==> config.mk <==
export PLATFORM = ihp-sg13g2
export DESIGN_NAME = dual_port_sram_param
export DESIGN_NICKNAME = d
export VERILOG_FILES = /design/src/rtl/dual_port_sram_param.sv
export SDC_FILE = /design/constraint.sdc
export NUM_CORES = 2
export LEC_CHECK = 0
export BUFFER_PORTS_ARGS = -buffer_cell sg13g2_buf_4
export CORE_MARGIN = 20
export CORE_UTILIZATION = 42
export DETAILED_ROUTE_END_ITERATION = 10
export GPL_ROUTABILITY_DRIVEN = 0
export MAX_ROUTING_LAYER = Metal4
export PLACE_DENSITY = 0.67
export SLEW_MARGIN = 20
export SYNTH_ARGS = -nofsm -noshare
export SYNTH_HDL_FRONTEND = slang
export SYNTH_SLANG_ARGS = --single-unit
==> constraint.sdc <==
create_clock -name Clk_In -period 1.8 [get_ports Clk_In]
set_input_delay 0.18 -clock Clk_In [delete_from_list [all_inputs] [get_ports Clk_In]]
set_output_delay 0.18 -clock Clk_In [all_outputs]
set_load 0.01 [all_outputs]
==> src/rtl/dual_port_sram_param.sv <==
// dual_port_sram_param: simple-dual-port SRAM with byte enables, 1/2-cycle read latency,
// selectable read-during-write policy and a post-reset clear sequence.
module dual_port_sram_param #(
  parameter int DATA_W         = 16,
  parameter int ADDR_W         = 8,
  parameter int DEPTH          = 256,
  parameter int READ_LATENCY   = 1,
  parameter int WRITE_FIRST    = 1,
  parameter int CLEAR_ON_RESET = 1
) (
  input  logic                Clk_In,
  input  logic                Reset_N_In,
  output logic                Ready_Out,
  input  logic                Wr_En_In,
  input  logic [ADDR_W-1:0]   Wr_Addr_In,
  input  logic [DATA_W-1:0]   Wr_Data_In,
  input  logic [DATA_W/8-1:0] Wr_Byte_En_In,
  input  logic                Rd_En_In,
  input  logic [ADDR_W-1:0]   Rd_Addr_In,
  output logic [DATA_W-1:0]   Rd_Data_Out,
  output logic                Rd_Valid_Out
);
  localparam int NB = DATA_W / 8;
  localparam logic [ADDR_W:0] DEPTH_L = DEPTH[ADDR_W:0];
  localparam logic [ADDR_W-1:0] LAST = ADDR_W'(DEPTH - 1);
  typedef enum logic {CLEAR, READY} state_t;
  state_t state_q, state_d;
  logic [ADDR_W-1:0] cnt_q, cnt_d;
  logic ready_q, ready_d;
  logic rd_vld1_q, rd_vld1_d, rd_vld2_q, rd_vld2_d;
  logic [DATA_W-1:0] rd_data1_q, rd_data1_d, rd_data2_q, rd_data2_d;
  logic [DATA_W-1:0] mem [DEPTH];
  logic wr_in, rd_in, wr_ok, rd_ok, col, clr_we;
  logic [DATA_W-1:0] wr_old, wr_word, rd_word;
  always_comb begin
    wr_in = {1'b0, Wr_Addr_In} < DEPTH_L;
    rd_in = {1'b0, Rd_Addr_In} < DEPTH_L;
    wr_ok = ready_q && Wr_En_In && wr_in;
    rd_ok = ready_q && Rd_En_In;
    clr_we = state_q == CLEAR && CLEAR_ON_RESET != 0;
    wr_old = wr_in ? mem[Wr_Addr_In] : '0;
    for (int i = 0; i < NB; i++)
      wr_word[8*i +: 8] = Wr_Byte_En_In[i] ? Wr_Data_In[8*i +: 8] : wr_old[8*i +: 8];
    col = wr_ok && Rd_Addr_In == Wr_Addr_In;
    // Collisions bypass the array so the read sees the merged word this same edge
    rd_word = !rd_in ? '0 : (col && WRITE_FIRST != 0) ? wr_word : mem[Rd_Addr_In];
    state_d = state_q;
    cnt_d = cnt_q;
    ready_d = ready_q;
    if (state_q == CLEAR) begin
      if (CLEAR_ON_RESET == 0 || cnt_q == LAST) begin
        state_d = READY;
        ready_d = 1'b1;
      end else cnt_d = cnt_q + 1'b1;
    end
    rd_vld1_d = rd_ok;
    rd_data1_d = rd_ok ? rd_word : rd_data1_q;
    rd_vld2_d = rd_vld1_q;
    rd_data2_d = rd_vld1_q ? rd_data1_q : rd_data2_q;
  end
  always_ff @(posedge Clk_In or negedge Reset_N_In) begin
    if (!Reset_N_In) begin
      state_q <= CLEAR;
      cnt_q <= '0;
      ready_q <= 1'b0;
      rd_vld1_q <= 1'b0;
      rd_vld2_q <= 1'b0;
      rd_data1_q <= '0;
      rd_data2_q <= '0;
    end else begin
      state_q <= state_d;
      cnt_q <= cnt_d;
      ready_q <= ready_d;
      rd_vld1_q <= rd_vld1_d;
      rd_vld2_q <= rd_vld2_d;
      rd_data1_q <= rd_data1_d;
      rd_data2_q <= rd_data2_d;
    end
  end
  // Array has no reset; writes are suppressed while reset is held
  always_ff @(posedge Clk_In) begin
    if (Reset_N_In) begin
      if (clr_we) mem[cnt_q] <= '0;
      else if (wr_ok) mem[Wr_Addr_In] <= wr_word;
    end
  end
  assign Ready_Out = ready_q;
  assign Rd_Valid_Out = READ_LATENCY == 2 ? rd_vld2_q : rd_vld1_q;
  assign Rd_Data_Out = READ_LATENCY == 2 ? rd_data2_q : rd_data1_q;
endmodule
### Yosys cells after proc, flatten, opt, wreduce, memory -nomap -nowiden

Memories as Yosys holds them, arrays and structs flattened.
Index checks and enable logic that the tools add are counted.

| storage, ports and cells | value |
|---|---|
| input port bits | 38 |
| word-level logic and storage cells | 32 |
| memory bits (writable) | 4096 |
| memories | 1 |
| memory bits (read-only) | 0 |
| flip-flop bits (word level) | 27 |
| latch bits | 0 |

| cells by class | value |
|---|---|
| order comparisons | 0 |
| div/mod/pow operators | 0 |
| bitwise logic cells | 2 |
| reductions and logical operators | 6 |
| multiplexer cells | 15 |
| multipliers | 0 |
| shift-type cells | 0 |
| add/subtract/negate cells | 1 |
| equality and inequality tests | 2 |

Memories:

| name | words | width | rd ports | clocked after memory_dff | write ports | line | source |
|---|---|---|---|---|---|---|---|
| mem | 256 | 16 | 2 | 0 | 1 | 32 | `logic [DATA_W-1:0] mem [DEPTH];` |

Operator list:

| cell | count |
|---|---|
| 16-bit 2-to-1 mux | 2 |
| 8-bit 2-to-1 mux | 3 |
| 16-bit OR reduction | 1 |
| 1-bit 2-to-1 mux | 10 |
| 8-bit by 1-bit adder with 8-bit output (second input constant) | 1 |
| 8-bit equality test | 1 |
| 8-bit equality test (second input constant) | 1 |
| 2-bit AND reduction | 2 |
| 1-bit logical AND | 3 |
| 1-bit inverter | 2 |

### Depth between registers and ports, before layout

| logic depth | value |
|---|---|
| depth in word-level cells | 7 |
| depth in mapped cells | 17 |

### Worst setup path before layout

Ideal clock, no wire load.

| timing path | value |
|---|---|
| path type | input to register |
| from | in Wr_Addr_In[2] |
| to | mem mem[77][13] |
| cell stages on the path | 14 |
| buffers on the path | 6 |
| required time | 1682 ps |
| data arrival time | 1768 ps |
| setup slack | -86 ps |
| library setup time | 118 ps |
| path through | buf_16 buf_16 buf_16 mux4_1 nor2_1 or4_1 a221oi_1 nor4_1 or4_1 a221oi_1 buf_4 buf_8 buf_8 mux2_1 |

| between the ends | value |
|---|---|
| longest elaborated chain between the ends | 3 |
| elaborated cells between the ends (all ways) | 4 |
| classes of those cells | mux: 3; memory: 1 |

Ends and longest elaborated chain:

| element | line | source |
|---|---|---|
| start: declaration | 15 | `input logic [ADDR_W-1:0] Wr_Addr_In,` |
| memory 256 x 16 bit | - |  |
| 8-bit 2-to-1 mux | 43 | `wr_word[8*i +: 8] = Wr_Byte_En_In[i] ? Wr_Data_In[8*i +: 8] : wr_old[8*i +: 8];` |
| 16-bit 2-to-1 mux (no source line) | - |  |
| end: declaration | 32 |  |

Several ways; a longest one is shown, not always the timed one.

### Worst setup path in the final report

| timing path | value |
|---|---|
| from | in Wr_Addr_In[1] |
| to | mem mem[172][1] |

Same word-level chain as after synthesis.

==> impl_metrics.tcl <==
set metrics [dict create \
    relSlewSlack 0.714 \
    pwr-share-clk 0.388 \
    period_share 1.54 \
    row_count 266 \
    globalRouteOverflowTotal 0 \
    yosys_warnings 1 \
    netlist_area_um2 427000 \
    clkSinkCount 4123 \
    whs_ns 0.290 \
    synth_top_area_frac 0.473 \
    crit_buf_inv 11 \
    p_int_mw 191 \
    worst_pin_slew_ns 0.718 \
    ys_top_cells_by_area "dfrbpq_1 47%, mux4_1 19%, mux2_1 7.1%" \
    critPathMaxStageDelay_ns 0.36 \
    leakage_nw 32500 \
    hold_violations 0 \
    crit_fanout 8 \
    startpoint_type "input port" \
    fp.dieArea_um2 1100000 \
    route.detailed.drc 0 \
    syn_to_final_growth_pct 33.9 \
    dpl_cell_area_um2 530000 \
    vias 213000 \
    setup_slack_ns -0.970 \
    h-tree-depth 7 \
    fp.dieH_um 1050 \
    nWellTaps 0 \
    grt_max_degree 17 \
    pwr-share-seq 0.542 \
    drt-initial-drc-count 24400 \
    ys_seq_elements 4123 \
    synth_flop_cell "dfrbpq_1" \
    detail_route.wl_per_cell_um 45.7 \
    cp_data_arrival_time_ns 3.25 \
    criticalPathCategory "in2reg" \
    grt_util_all_layers 0.219 \
    syn_area_per_cell_um2 22.5 \
    grt_pass1_wl_um 1930000 \
    min_period_ns 2.77 \
    port_buffers 55 \
    netlist_instances 19000 \
    p_comb_frac 0.070 \
    finalNetCount 31100 \
    p_switching_mw 38.5 \
    clock_latency_ns 0.61 \
    initial_core_util 0.421 \
    p_total_mw 229 \
    stdcell_area_um2 572000 \
    hpwlAfterDp_um 1150000 \
    cts_tree "built" \
    clockRootBuffer "buf_16" \
    die_w_um 1050 \
    antenna_found_initial 23 \
    powerDensity_nw_per_um2 401 \
    wirelength_um 1420000 \
    end_kind "register" \
    setup_viol 4112 \
    yosysSeqAreaShare 0.473 \
    hp-class "in2reg" \
    path_cells "buf_8 -> buf_16 -> buf_2 -> buf_4 -> mux4_1 -> mux2_2 -> o21ai_1 -> buf_2 -> a22oi_1 -> or4_1 -> a221oi_1 -> buf_4 -> a221oi_1 -> buf_4 -> buf_16 -> buf_16 -> buf_16 -> buf_2 -> mux2_1" \
    viasPerCell 6.85 \
    drv_fanout 6 \
    max_freq_mhz 361 \
    cp_slowest_cell "a221oi_1" \
    synth.distinct_cells 39 \
    violations "fanout limit, setup timing" \
    io_pins 56 \
    skew_ns 0.0461 \
    fp.coreArea_um2 1010000 \
    grt_pass1_vias 201000 \
    post-place-ws_ns -2.59 \
    cpLargestDelayFamily "buffers and inverters" \
    required_ns 2.28 \
    clkSlewWorstSetupHoldPaths_ns 0.03 \
    max_cap_violations 0 \
    drive_gt1_frac 0.152 \
    rsz0062_at_grt "true" \
    vdd_ir_drop_max_mv 20.0 \
    clock_path_buffers 5 \
    status "finished with violations" \
    cts_buffers 713 \
    synth_area_leader_cell "dfrbpq_1" \
    crit_top_cell "buf_16" \
    firstDrtPassIters 11 \
    finalMaxSlewViolations 0 \
    ant_nets 0 \
    p_sw_frac 0.168 \
]
## sequential cells by signal (all words and copies together) (netlist names)
| signal | flops |
|---|---|
| Rd_Data_Out | 16 |
| Ready_Out | 1 |
| Rd_Valid_Out | 1 |
| state_q | 1 |
| mem | 4096 |
| cnt_q | 8 |
## final cells by class
cell class	instances	area [um^2]
Multi-Input combinational cell	12300	186000
Clock inverter	2	16.3
Clock buffer	717	32500
Tie cell	4096	29700
Inverter	116	648
Timing Repair Buffer	9723	121000
Fill cell	50200	442000
Sequential cell	4123	202000
Antenna cell	13	70.8
## through the flow
stage / TNS (ns) / instances / utilization
floorplan: -61.41 / 23100 / -
global placement: -5983.15 / 30200 / 0.523
detailed placement: -7122.23 / 30200 / 0.523
CTS: -2266.09 / 31000 / 0.561
global route: -2897.93 / 31100 / 0.564
finish: -2916.36 / 31100 / 0.564
## what timing repair did
action / in CTS / in global routing
gates resized for setup: 412 / 192
pin swaps: 336 / 146
endpoints found under the setup margin: 4112 / 4112
setup buffers: 112 / 74
hold buffers: 14 / 2
endpoints found under the hold margin: 28 / 3
## worst min-delay path, stage by stage
cell,delay (ns)
buf_4,0.07
buf_1,0.08
nand2_1,0.12
nor4_2,0.08
buf_1,0.15
nand2_1,0.07
a22oi_1,0.06
## synthesized netlist by cell type, types with 12 or more instances
| master | instances |
|---|---|
| mux4_1 | 2179 |
| nor3_1 | 76 |
| a221oi_1 | 127 |
| buf_4 | 738 |
| a21o_1 | 41 |
| o21ai_1 | 3030 |
| mux2_1 | 1671 |
| nand2_1 | 3298 |
| buf_8 | 669 |
| and2_1 | 81 |
| nand3b_1 | 16 |
| nor2b_1 | 44 |
| a21oi_1 | 147 |
| xnor2_1 | 12 |
| or4_1 | 18 |
| buf_2 | 627 |
| nor4_1 | 43 |
| nand2b_1 | 209 |
| a22oi_1 | 242 |
| inv_1 | 113 |
| nor2_1 | 310 |
| buf_16 | 99 |
| or2_1 | 214 |
| nand3_1 | 412 |
| dfrbpq_1 | 4123 |
| buf_1 | 328 |
| nand4_1 | 76 |
## cell families (layout without fill, tap and decap cells)
logic type | count (synthesis) | count (layout) | share of synthesized area
AOI/OAI and AO/OA | 3589 | 3589 | 0.0792
DFF | 4123 | 4123 | 0.473
buffers and inverters | 2577 | 10600 | 0.0930
xor gates and xnor gates | 14 | 14 | 0.000476
other | 1 | 4109 | 0.0000170
muxes | 3850 | 3850 | 0.265
and+or+nand+nor | 4845 | 4845 | 0.0890
## final timing paths
path,from,endpoint,slack [ns],cells after the start
worst max-delay path,Wr_Addr_In[1],mem[172][1],-0.97,19
worst min-delay path,Wr_En_In,Rd_Data_Out[10],0.29,7
worst max register to register,mem[205][1],mem[172][1],-0.96,15
worst min register to register,mem[182][8],mem[182][8],0.30,2
max in group asynchronous,Reset_N_In,cnt_q[5],0.55,5
min in group asynchronous,Reset_N_In,Rd_Data_Out[14],0.64,3
## cells in the final DEF (no fill, tap or decap), drive strengths merged
master / n
tiehi: 4096
and2: 81
nor2b: 48
nor2: 315
a221oi: 127
or3: 11
dlygate4sd3: 16
o21ai: 3030
and4: 11
a22oi: 242
xnor2: 12
nand3: 412
nand2b: 209
or2: 214
xor2: 2
nand3b: 16
antennanp: 13
mux2: 1671
inv: 118
and3: 11
a21o: 41
or4: 18
mux4: 2179
nand2: 3299
nor4: 47
a21oi: 149
nand4: 76
nor3: 77
buf: 10400
dfrbpq: 4123
## layer usage
layer	track usage	vias to the layer above	routed length [um]
Metal5	-	-	0
Metal4	0.0104	0	147000
Metal3	0.264	14500	643000
Metal2	0.373	103000	632000
Metal1	-	95300	-
## power groups by stage
stage / clock network [mW] / logic, mW / registers [mW]
2_1_floorplan: 0 / 9.84 / 125
3_3_place_gp: 0 / 15.0 / 125
5_1_grt: 91.5 / 16.4 / 124
4_1_cts: 87.9 / 15.4 / 124
6_report: 88.9 / 16.1 / 124
3_5_place_dp: 0 / 15.1 / 125
(Power assumes the default switching activity.)
